$ cat src/rtl/clken_pkg.sv
// ---------------------------------------------------------------------------
// clken_pkg
// Shared types and limits for the clock-enable generator: the halt FSM state
// encoding, the 3-bit phase type and the parameter range limits.
// ---------------------------------------------------------------------------
package clken_pkg;

    localparam int unsigned MAX_NUM_CH = 8;
    localparam int unsigned MAX_PHASES = 8;
    localparam int unsigned MAX_DIV    = 16;
    localparam int unsigned PHASE_W    = 3;

    typedef logic [PHASE_W-1:0] phase_t;

    typedef enum logic [1:0] {
        ST_RUN     = 2'd0,
        ST_HALTING = 2'd1,
        ST_HALTED  = 2'd2,
        ST_STEP    = 2'd3
    } halt_state_e;

endpackage

$ cat src/rtl/clken_phase_ctr.sv
// ---------------------------------------------------------------------------
// clken_phase_ctr
// Oscillator divider plus microcycle phase counter.
// Ports:
//   clk_i      oscillator clock
//   rst_i      asynchronous active-high reset
//   advance_i  phase may advance on this base tick (running and not stalled)
//   tick_o     base tick, high while the divider sits at DIV-1
//   phase_o    current phase, 0..PHASES-1
// ---------------------------------------------------------------------------
module clken_phase_ctr
    import clken_pkg::*;
#(
    parameter int unsigned PHASES = 2,
    parameter int unsigned DIV    = 2
) (
    input  logic   clk_i,
    input  logic   rst_i,
    input  logic   advance_i,
    output logic   tick_o,
    output phase_t phase_o
);

    localparam int unsigned DIV_W = (DIV > 1) ? $clog2(DIV) : 1;

    logic [DIV_W-1:0] div_q, div_d;
    phase_t           phase_q, phase_d;
    logic             tick;

    // With DIV=1 the counter is pinned at 0, so the tick is permanently high.
    assign tick = (div_q == DIV_W'(DIV - 1));

    // Tick is masked during reset so every pulse output reads 0 at once.
    assign tick_o  = tick & ~rst_i;
    assign phase_o = phase_q;

    // Divider wrap and phase advance.
    always_comb begin
        div_d   = tick ? '0 : div_q + DIV_W'(1);
        phase_d = phase_q;
        if (tick && advance_i) begin
            phase_d = (phase_q == phase_t'(PHASES - 1)) ? '0 : phase_q + phase_t'(1);
        end
    end

    always_ff @(posedge clk_i or posedge rst_i) begin
        if (rst_i) begin
            div_q   <= '0;
            phase_q <= '0;
        end else begin
            div_q   <= div_d;
            phase_q <= phase_d;
        end
    end

endmodule

$ cat src/rtl/clken_gen.sv
// ---------------------------------------------------------------------------
// clken_gen
// Microcycle clock-enable generator with halt / single-step control.
// Build option: define CLKEN_GEN_STALL_CNT_EN to implement the saturating
// stalled-tick counter; otherwise stall_cnt_h is tied to 0.
// Ports:
//   cpu_osc_in_h  oscillator clock
//   sac_reset_h   asynchronous active-high reset
//   mem_stall_h   global stall, freezes the microcycle
//   ch_stall_h    per-channel stall
//   ch_phase_h    per-channel phase select, 3 bits per channel
//   halt_l        halt request (active low)
//   step_h        single-step request, honoured while halted
//   base_tick_h   base tick pulse
//   phase_h       current phase
//   ucyc_end_h    tick completing a microcycle
//   ch_clk_en_h   per-channel clock enables
//   halted_h      halt FSM is in HALTED
//   stall_cnt_h   saturating count of stalled base ticks
// ---------------------------------------------------------------------------
module clken_gen
    import clken_pkg::*;
#(
    parameter int unsigned              NUM_CH    = 3,
    parameter int unsigned              PHASES    = 2,
    parameter int unsigned              DIV       = 2,
    parameter logic [NUM_CH-1:0]        FREE_MASK = NUM_CH'(1),
    parameter int unsigned              STALL_W   = 8
) (
    input  logic                cpu_osc_in_h,
    input  logic                sac_reset_h,
    input  logic                mem_stall_h,
    input  logic [NUM_CH-1:0]   ch_stall_h,
    input  logic [NUM_CH*3-1:0] ch_phase_h,
    input  logic                halt_l,
    input  logic                step_h,
    output logic                base_tick_h,
    output phase_t              phase_h,
    output logic                ucyc_end_h,
    output logic [NUM_CH-1:0]   ch_clk_en_h,
    output logic                halted_h,
    output logic [STALL_W-1:0]  stall_cnt_h
);

    if (NUM_CH < 1 || NUM_CH > MAX_NUM_CH || PHASES < 2 || PHASES > MAX_PHASES ||
        DIV < 1 || DIV > MAX_DIV) begin : g_cfg_check
        $error("clken_gen: parameter out of range");
    end

    halt_state_e state_q, state_d;
    logic        running;
    logic        advance;

    // HALTING keeps running so the current microcycle completes before halting.
    assign running  = (state_q != ST_HALTED);
    assign advance  = running & ~mem_stall_h;
    assign halted_h = (state_q == ST_HALTED);

    clken_phase_ctr #(
        .PHASES (PHASES),
        .DIV    (DIV)
    ) u_phase_ctr (
        .clk_i     (cpu_osc_in_h),
        .rst_i     (sac_reset_h),
        .advance_i (advance),
        .tick_o    (base_tick_h),
        .phase_o   (phase_h)
    );

    assign ucyc_end_h = base_tick_h & advance & (phase_h == phase_t'(PHASES - 1));

    // Halt FSM next state; halt is only taken at a microcycle boundary.
    always_comb begin
        state_d = state_q;
        case (state_q)
            ST_RUN:     if (!halt_l)    state_d = ST_HALTING;
            ST_HALTING: if (ucyc_end_h) state_d = ST_HALTED;
            ST_HALTED: begin
                if (halt_l)      state_d = ST_RUN;
                else if (step_h) state_d = ST_STEP;
            end
            ST_STEP:    if (ucyc_end_h) state_d = ST_HALTED;
            default:                    state_d = ST_RUN;
        endcase
    end

    always_ff @(posedge cpu_osc_in_h or posedge sac_reset_h) begin
        if (sac_reset_h) state_q <= ST_RUN;
        else             state_q <= state_d;
    end

    // Channel gating; free channels ignore the global stall and the halt.
    always_comb begin
        phase_t sel;
        sel         = '0;
        ch_clk_en_h = '0;
        for (int i = 0; i < int'(NUM_CH); i++) begin
            sel = ch_phase_h[3*i +: 3];
            ch_clk_en_h[i] = base_tick_h & (sel == phase_h) & (32'(sel) < PHASES) &
                             ~ch_stall_h[i] & (FREE_MASK[i] | advance);
        end
    end

`ifdef CLKEN_GEN_STALL_CNT_EN
    logic [STALL_W-1:0] stall_cnt_q, stall_cnt_d;

    // Count stalled ticks while running; microcycle end clears and takes priority.
    always_comb begin
        stall_cnt_d = stall_cnt_q;
        if (ucyc_end_h) begin
            stall_cnt_d = '0;
        end else if (base_tick_h && running && mem_stall_h && !(&stall_cnt_q)) begin
            stall_cnt_d = stall_cnt_q + STALL_W'(1);
        end
    end

    always_ff @(posedge cpu_osc_in_h or posedge sac_reset_h) begin
        if (sac_reset_h) stall_cnt_q <= '0;
        else             stall_cnt_q <= stall_cnt_d;
    end

    assign stall_cnt_h = stall_cnt_q;
`else
    assign stall_cnt_h = '0;
`endif

endmodule

$ cat config.mk
export PLATFORM = ihp-sg13g2
export DESIGN_NAME = clken_gen
export DESIGN_NICKNAME = d
export VERILOG_FILES = /design/src/rtl/clken_pkg.sv /design/src/rtl/clken_phase_ctr.sv /design/src/rtl/clken_gen.sv
export SDC_FILE = /design/constraint.sdc
export NUM_CORES = 1
export LEC_CHECK = 0
export ABC_AREA = 0
export BUFFER_PORTS_ARGS = -buffer_cell sg13g2_buf_2
export CAP_MARGIN = 10
export CORE_AREA = 35 35 98 101
export DETAILED_ROUTE_END_ITERATION = 12
export DIE_AREA = 0 0 133 136
export SYNTH_ARGS = -nofsm -noshare
export SYNTH_HDL_FRONTEND = slang
export SYNTH_SLANG_ARGS = --single-unit
$ cat constraint.sdc
create_clock -name cpu_osc_in_h -period 1 [get_ports cpu_osc_in_h]
set_clock_uncertainty 0.15 [all_clocks]
set_input_delay 0.2 -clock cpu_osc_in_h [delete_from_list [all_inputs] [get_ports cpu_osc_in_h]]
set_output_delay 0.2 -clock cpu_osc_in_h [all_outputs]
set_load 0.02 [all_outputs]
==> results.toml, run 1 <==
[critical_path]
worst_setup_path_end_kind = "output pin"
cp.required_ns = 0.65
crit_type = "reg2out"
ff2ff_setup_slack_ns = -0.11
critPathLaunchType = "register"
cp.arrival_ns = 0.82
r2r_start = "u_phase_ctr.phase_o[0]"
reg2regPathDepth = 6
crit_fanout = 3
r2r-end = "state_q[0]"

[synth]
ys_types = 21
yosys_warnings = 1
yosys_register_bits = 6
syn_area_um2 = 719
syn_inst = 48
synth.avg_cell_area_um2 = 15.0
seq_area_frac_synth = 0.409

[route]
route.metal4.wl_um = 15
drt_iter0_drc = 7
wl_metal2_mm = 1.33
drc = 0
wl_per_cell_um = 28.9
vias = 422
totalWireLength_mm = 2.60
ant_nets = 0
via_per_inst = 4.69
drtPass1Iterations = 4
dr_wl_metal3_mm = 1.25

[clock_network]
cts_made_buffers = 3
path_clk_slew_ns = 0.05
cts_tree = "done"
clockRootBuffer = "buf_2"
cts.sinks = 6
clkLatencyLatePin_ns = 0.15
htree_levels = 1
cts.path.max_buffers = 2
holdBufCountCts = 0

[global_routing]
use_metal3 = 0.0379
first_global_vias = 466
busiest_layer = "Metal2"
gr-usage-metal2 = 0.0418
antenna_found_initial = 0
grt_max_degree = 7
grt_pass1_wl_mm = 3.47
grt_use_total = 0.0199
use_metal4 = 0
grt-ovfl-total = 0

[final_layout]
areaGrowthSynthToFinish_pct = 65.4
final_area_um2 = 1190
final_cell_mix = "buf_2, buf_1, tielo"
antennaDiodeCount = 0
drive_above_1_share = 0.522
mostFrequentLayoutCell = "buf_2"
finalNetCount = 108
fillerInstances = 280

[placed_design]
hpwl_mm = 2.31
globalplace.congestion = 0.507
io_buffers = 25
dp_slack_ns = -0.0768
placed_area_um2 = 1010

[floorplanning]
die_w_um = 133
tap_cells = 0
start_util = 0.189
die_y_um = 136
die-area_um2 = 18100
core-area_um2 = 3800
rows = 16
num_io_pins = 34

[run_status]
violations = "negative setup slack"
status = "complete, but fails checks"

[timing]
worst_slack_ns = -0.170
finalHoldViolations = 0
slew_headroom = 0.932
fanout_violations = 0
setup_viol = 6
worst-slew-pin-transition_ns = 0.170
finalCritPeriodShare = 1.17
max_freq_ghz = 0.855
rsz0062_at_grt = "true"
drv_slew = 0
min_period_ns = 1.17

[job]
max_cap_viol_count = 0

[pwr]
ir_drop_uv = 2610
total_power_mw = 0.902
powerDensity_nw_per_um2 = 759
power.leakage_nw = 167

[min_path]
holdPathEnd = "state_q[0]"
whs_path_depth = 3
worstHoldStart = "halt_l"
worstHoldPathType = "in2reg"
[critical path, cell delays in order (launching register included)]
cell and delay [ns]:
dfrbpq_2 0.19, nor2b_2 0.12, and2_2 0.12, and3_2 0.15, buf_8 0.08
[routing by layer]
metal / up-vias / part of all wire
Metal2: 185 / 0.51
Metal5: - / 0
Metal4: 0 / 0.0058
Metal1: 231 / -
Metal3: 6 / 0.48
[state kept, by name, summed over array words and instances, names as in the netlist]
| name | count |
|---|---|
| u_phase_ctr.phase_o | 3 |
| state_q | 2 |
| u_phase_ctr.div_q | 1 |
[worst max-delay path by stage]
stage	to	cells past startpoint	slack, ns	start
floorplan	ch_clk_en_h[1]	4	-0.02	u_phase_ctr.phase_o[0]
global placement	ch_clk_en_h[2]	5	-0.07	ch_phase_h[6]
detailed placement	ch_clk_en_h[2]	5	-0.08	ch_phase_h[6]
CTS	ch_clk_en_h[1]	4	-0.17	u_phase_ctr.div_q
global route	ch_clk_en_h[1]	4	-0.22	u_phase_ctr.div_q
finish	ch_clk_en_h[1]	4	-0.17	u_phase_ctr.div_q
[power by group]
part	internal, mW	switching (mW)	total, mW
clock	0.0702	0.0591	0.129
combinational	0.184	0.155	0.340
sequential	0.405	0.0280	0.433
[stage by stage]
stage	instances	TNS [ns]	utilization	hold slack [ns]
2_1_floorplan	55	-0.0342	-	0.0941
3_3_place_gp	82	-0.286	0.266	0.162
3_5_place_dp	82	-0.362	0.266	0.171
4_1_cts	90	-0.747	0.302	0.112
5_1_grt	90	-1.19	0.313	0.116
6_report	90	-0.797	0.313	0.116
[cell usage after synthesis]
cell      number  area (um^2)
buf_1          8         58.1
dfrbpq_1       6          294
inv_1          6         32.7
and3_1         3         38.1
nor4_1         3         32.7
xor2_1         3         43.5
a21oi_1        2         18.1
nand4_1        2         21.8
nor2b_1        2         18.1
xnor2_1        2         29.0
a21o_1         1         12.7
and2_1         1         9.07
buf_4          1         14.5
mux2_2         1         20.0
nand2b_2       1         14.5
nand3_1        1         9.07
nor2_1         1         7.26
nor2b_2        1         12.7
nor3_1         1         9.07
nor3_2         1         16.3
tielo          1         7.26
[repair_timing]
item / in CTS / in global routing
gates resized for setup: 7 / 8
setup endpoints to repair: 6 / 10
setup buffers: 5 / 1
pin swaps: 5 / 5
hold endpoints to repair: 0 / 0
[logic make-up after synthesis]
group,synth area share
muxes,0.0278
xor gates and xnor gates,0.101
DFF,0.409
AOI/OAI and AO/OA,0.0429
buffers and inverters,0.146
and+or+nand+nor,0.263
other,0.0101
[final cells by class]
class                           instances  area [um^2]  share of cell area
Clock buffer                            4         34.5              0.0290
Inverter                                6         38.1              0.0321
Multi-Input combinational cell         26          339               0.285
Sequential cell                         6          299               0.252
Tie cell                                8         58.1              0.0489
Timing Repair Buffer                   40          419               0.353
No activity file was read; power rests on OpenSTA's default activity.
==> inputs of run 2 (changes only) <==
--- a/config.mk
+++ b/config.mk
@@ -13,4 +13,5 @@
 export DIE_AREA = 0 0 133 136
 export SYNTH_ARGS = -nofsm -noshare
 export SYNTH_HDL_FRONTEND = slang
+export SYNTH_HIERARCHICAL = 1
 export SYNTH_SLANG_ARGS = --single-unit
==> run 2 against run 1 <==
The flow still finishes with violations (negative setup slack). Die area is the same. Non-clock buffer count is 1 higher. Combinational power shrank 11%. Worst hold slack gained 0.024 ns. Critical endpoint unchanged. Core utilization fell by 0.29 points. Register-to-register slack better by 0.15 ns. Sequential share of layout area grew 0.079 points. Cell count increased by 2.2%. Sequential power fell by 4%.
==> results.toml, run 2 <==
[global_routing]
use_metal4 = 0
first_global_vias = 430
grt_pass1_wl_mm = 3.39
gr-usage-metal2 = 0.0530
use_metal3 = 0.0274
busiest_layer = "Metal2"
grt_max_degree = 7
antenna_found_initial = 0
grt-ovfl-total = 0
grt_use_total = 0.0193

[synth]
ys_top_cells_by_count = "buf_1, dfrbpq_1, inv_1"
yosys_register_bits = 6
ys.flop_type = "dfrbpq_1"
yosys_warnings = 4
synth.avg_cell_area_um2 = 14.9
post-synth-top-count-cell = "buf_1"
seq_area_frac_synth = 0.410
syn_area_um2 = 717
ys_types = 21
yosysTopAreaCellShare = 0.410
yosysTopAreaCell = "dfrbpq_1"
syn_inst = 48
synthTopCellsByArea = "dfrbpq_1, buf_1, nor4_2"

[timing]
setup_viol = 4
finalCritPeriodShare = 1.25
slew_headroom = 0.932
rsz0062_at_grt = "true"
drv_slew = 0
worst-slew-pin-transition_ns = 0.170
min_period_ns = 1.25
worst_slack_ns = -0.250
fanout_violations = 0
fin_setup_tns_ns = -0.935
finalHoldViolations = 0
max_freq_ghz = 0.800

[final_layout]
finalNetCount = 110
antennaDiodeCount = 0
multi_input_area_um2 = 359
final_cell_mix = "buf_2, buf_1, tielo"
areaGrowthSynthToFinish_pct = 64.3
drive_above_1_share = 0.467
fillerInstances = 261
regArea_um2 = 298
mostFrequentLayoutCell = "buf_2"
largest_register_ffs = 3
final_area_um2 = 1180

[floorplanning]
die-area_um2 = 18100
core-area_um2 = 3800
rows = 16
num_io_pins = 34
die_y_um = 136
die_w_um = 133
start_util = 0.188
tap_cells = 0

[clock_network]
htree_levels = 1
cts.sinks = 6
path_clk_slew_ns = 0.04
cts_made_buffers = 3
clkLatencyLatePin_ns = 0.15
cts.path.max_buffers = 2
cts_tree = "done"
clockRootBuffer = "buf_2"

[route]
ant_nets = 0
wl_per_cell_um = 28.1
via_per_inst = 4.37
drt_iter0_drc = 6
totalWireLength_mm = 2.58
vias = 402
drc = 0
drtPass1Iterations = 4

[pwr]
powerDensity_nw_per_um2 = 718
ir_drop_uv = 2530
power.leakage_nw = 171

[placed_design]
globalplace.congestion = 0.506
io_buffers = 25
hpwl_mm = 2.37
placed_area_um2 = 1060

[critical_path]
crit_type = "reg2out"
cp.arrival_ns = 0.90
cp.required_ns = 0.65
worst_setup_path_end_kind = "output pin"
crit_fanout = 3
critPathLaunchType = "register"

[job]
max_cap_viol_count = 0

[run_status]
status = "complete, but fails checks"
violations = "negative setup slack"

[min_path]
worstHoldPathType = "in2reg"
==> run 2: layout make-up <==
type                    count  area share
clock buffers               4      0.0293
tie cells                   8      0.0493
flip-flops and latches      6       0.253
multi-input cells          29       0.305
inverters                   4      0.0200
repair buffers             41       0.344
==> run 2: timing repair <==
action / 4_1_cts / 5_1_grt
gates resized for setup: 6 / 2
setup endpoints to repair: 4 / 8
hold buffers: 0 / 0
pin swaps: 6 / 3
setup buffers: 3 / 0
==> run 2: critical path, cell delays in order (launching register included) <==
cell and delay [ns]:
dfrbpq_2 0.19, inv_2 0.03, nor2_2 0.06, nand2b_2 0.06, nor4_2 0.18, and2_2 0.16, buf_8 0.08
==> run 2: path summary, 6_finish.rpt <==
kind,from,end,cells past startpoint,slack [ns]
max reg2reg,u_phase_ctr/div_q,state_q[1],7,0.04
min reg2reg,u_phase_ctr/div_q,u_phase_ctr/div_q,2,0.17
min in group asynchronous,sac_reset_h,state_q[1],3,0.20
min,halt_l,state_q[0],4,0.14
max,u_phase_ctr/div_q,ch_clk_en_h[1],6,-0.25
max in group asynchronous,sac_reset_h,u_phase_ctr/phase_o[1],3,0.41
==> run 2: kinds of logic after synthesis <==
| family | after synthesis | share of synthesized area |
|---|---|---|
| xor gates and xnor gates | 5 | 0.101 |
| AOI/OAI and AO/OA | 2 | 0.0253 |
| muxes | 1 | 0.0253 |
| and+or+nand+nor | 21 | 0.316 |
| buffers and inverters | 12 | 0.111 |
| other | 1 | 0.0101 |
| DFF | 6 | 0.410 |
==> run 2: layer usage <==
metal   routed length (um)  up-vias
Metal5                   0        -
Metal4                  16        0
Metal3                1030        6
Metal2                1530      161
Metal1                   -      235
==> run 2: report_power, final <==
group,internal [mW],switching (mW)
logic,0.162,0.141
clock network,0.0701,0.0571
registers,0.388,0.0272
total,0.620,0.225
==> run 2: metrics by stage <==
stage,setup WS (ns),power (mW),hold slack [ns],utilization,cells
final,-0.250,0.846,0.140,0.310,92
after global routing,-0.310,0.897,0.178,0.310,92
after CTS,-0.258,0.840,0.137,0.305,92
after detailed placement,-0.192,0.694,0.0980,0.278,85
after global placement,-0.161,0.686,0.0932,0.278,85
after floorplan,-0.0970,0.581,0.101,-,55
==> inputs of run 3 (changes only) <==
--- a/config.mk
+++ b/config.mk
@@ -8,9 +8,13 @@
 export ABC_AREA = 0
 export BUFFER_PORTS_ARGS = -buffer_cell sg13g2_buf_2
 export CAP_MARGIN = 10
+export CELL_PAD_IN_SITES_DETAIL_PLACEMENT = 1
+export CELL_PAD_IN_SITES_GLOBAL_PLACEMENT = 1
 export CORE_AREA = 35 35 98 101
 export DETAILED_ROUTE_END_ITERATION = 12
 export DIE_AREA = 0 0 133 136
+export PLACE_DENSITY_LB_ADDON = 0.1
+export REMOVE_ABC_BUFFERS = 1
 export SYNTH_ARGS = -nofsm -noshare
 export SYNTH_HDL_FRONTEND = slang
 export SYNTH_HIERARCHICAL = 1
==> run 3 against run 2 <==
The run still ends with negative setup slack unresolved. Routed wire length increased by 6.3%. Die area unchanged. Register-to-register slack got worse by 0.02 ns. Combinational power increased by 4%. Worst hold slack got worse by 0.0052 ns. Clock power decreased by 14%. Largest cell class unchanged. Highest routed layer is now Metal3.
==> results.toml, run 3 (same netlist as run 2, synthesis figures left out) <==
[route]
wl_per_cell_um = 29.2
vias = 415
drc = 0
via_per_inst = 4.41
drtPass1Iterations = 2
totalWireLength_mm = 2.75
drt_iter0_drc = 7
ant_nets = 0

[final_layout]
finalNetCount = 113
drive_above_1_share = 0.404
fillerInstances = 296
mostFrequentLayoutCell = "buf_2"
utilization = 0.311
final_area_um2 = 1180
antennaDiodeCount = 0
final_cell_mix = "buf_2, buf_1, tielo"
areaGrowthSynthToFinish_pct = 65.1
instances_no_fill = 94
largest_register_ffs = 3

[critical_path]
crit_type = "reg2out"
r2r_start = "u_phase_ctr/div_q"
crit_path_max_incr_delay_ns = 0.19
crit_start = "u_phase_ctr/div_q"
crit_fanout = 3
ff2ff_setup_slack_ns = 0.02
cp.arrival_ns = 0.91
cp_slowest_cell = "dfrbpq_2"
worst_setup_path_end_kind = "output pin"
cp.required_ns = 0.65
crit_chain = "inv_2, nor2_2, nand2b_2, nor4_2, and2_1, buf_8"
critPathLaunchType = "register"

[pwr]
sequentialPowerShare = 0.494
p_comb_frac = 0.376
switching_share = 0.274
pwr-share-clk = 0.130
powerDensity_nw_per_um2 = 707
power.leakage_nw = 161
total_power_mw = 0.837
p_int_mw = 0.607
ir_drop_uv = 7330
net-switching-power_mw = 0.229

[run_status]
violations = "negative setup slack"
status = "complete, but fails checks"

[timing]
hold_slack_ns = 0.135
finalCritPeriodShare = 1.26
worst_slack_ns = -0.261
slew_headroom = 0.929
fanout_violations = 0
worst-slew-pin-transition_ns = 0.177
min_period_ns = 1.26
finalHoldViolations = 0
rsz0062_at_grt = "true"
max_freq_ghz = 0.793
setup_viol = 4
fin_setup_tns_ns = -0.975
drv_slew = 0

[global_routing]
grt-ovfl-total = 0
grt_max_degree = 7
antenna_found_initial = 0
grt_use_total = 0.0205
grt_pass1_wl_mm = 3.72
first_global_vias = 455

[floorplanning]
die_y_um = 136
core-area_um2 = 3800
tap_cells = 0
die_w_um = 133
rows = 16
num_io_pins = 34
die-area_um2 = 18100
start_util = 0.188

[clock_network]
holdBufCountCts = 0
path_clk_slew_ns = 0.04
cts_made_buffers = 3
cts.path.max_buffers = 2
cts.sinks = 6
clockRootBuffer = "buf_2"
clkLatencyLatePin_ns = 0.14
cts_tree = "done"
htree_levels = 1

[placed_design]
dp_slack_ns = -0.208
hpwl_mm = 2.42
placed_area_um2 = 1040
io_buffers = 25
dp.cells = 86
globalplace.congestion = 0.484

[job]
max_cap_viol_count = 0

[min_path]
worstHoldStart = "halt_l"
worstHoldPathType = "in2reg"
[run 3: changes by cell type in the layout (fill, tap and decap cells not counted)]
cell | before | now
and2_1 | 0 | 3
and2_2 | 3 | 0
buf_1 | 15 | 18
buf_2 | 26 | 25
dfrbpq_1 | 4 | 5
dfrbpq_2 | 2 | 1
[run 3: final cells by class]
cell class | count | area (um^2) | area share
sequential | 6 | 296 | 0.250
tie | 8 | 58.1 | 0.0491
clock buffer | 3 | 27.2 | 0.0230
timing repair buffer | 44 | 425 | 0.359
multi-input combinational | 29 | 354 | 0.299
inverter | 4 | 23.6 | 0.0199
[run 3: worst paths after layout]
path,to,depth (start not counted)
min in group asynchronous,state_q[1],3
hold reg to reg,state_q[0],3
hold / removal,state_q[0],4
max in group asynchronous,u_phase_ctr/phase_o[0],3
setup reg to reg,state_q[1],7
setup / recovery,ucyc_end_h,6
[run 3: power by group through the flow]
stage / clock [mW] / sequential, mW / combinational [mW]
after global placement: 0 / 0.419 / 0.284
after floorplan: 0 / 0.436 / 0.131
after detailed placement: 0 / 0.416 / 0.285
final: 0.109 / 0.413 / 0.315
after CTS: 0.113 / 0.413 / 0.303
after global routing: 0.126 / 0.418 / 0.339
[run 3: worst max-delay path: cells and delay by family, from the launching register on]
family / cells / cell delay [ns]
simple gates: 4 / 0.45
buf+inv: 2 / 0.11
flops: 1 / 0.19
[run 3: layer usage]
layer,track usage,vias to the layer above,wire (um)
Metal2,0.0591,176,1730
Metal1,-,239,-
Metal3,0.0270,0,1010
Metal4,0,0,0
Metal5,0,-,0
[run 3: what timing repair did]
item / 4_1_cts / 5_1_grt
resized for setup: 6 / 4
hold endpoints to repair: 0 / 0
setup endpoints to repair: 7 / 10
pin swaps: 5 / 5
setup buffers: 4 / 1
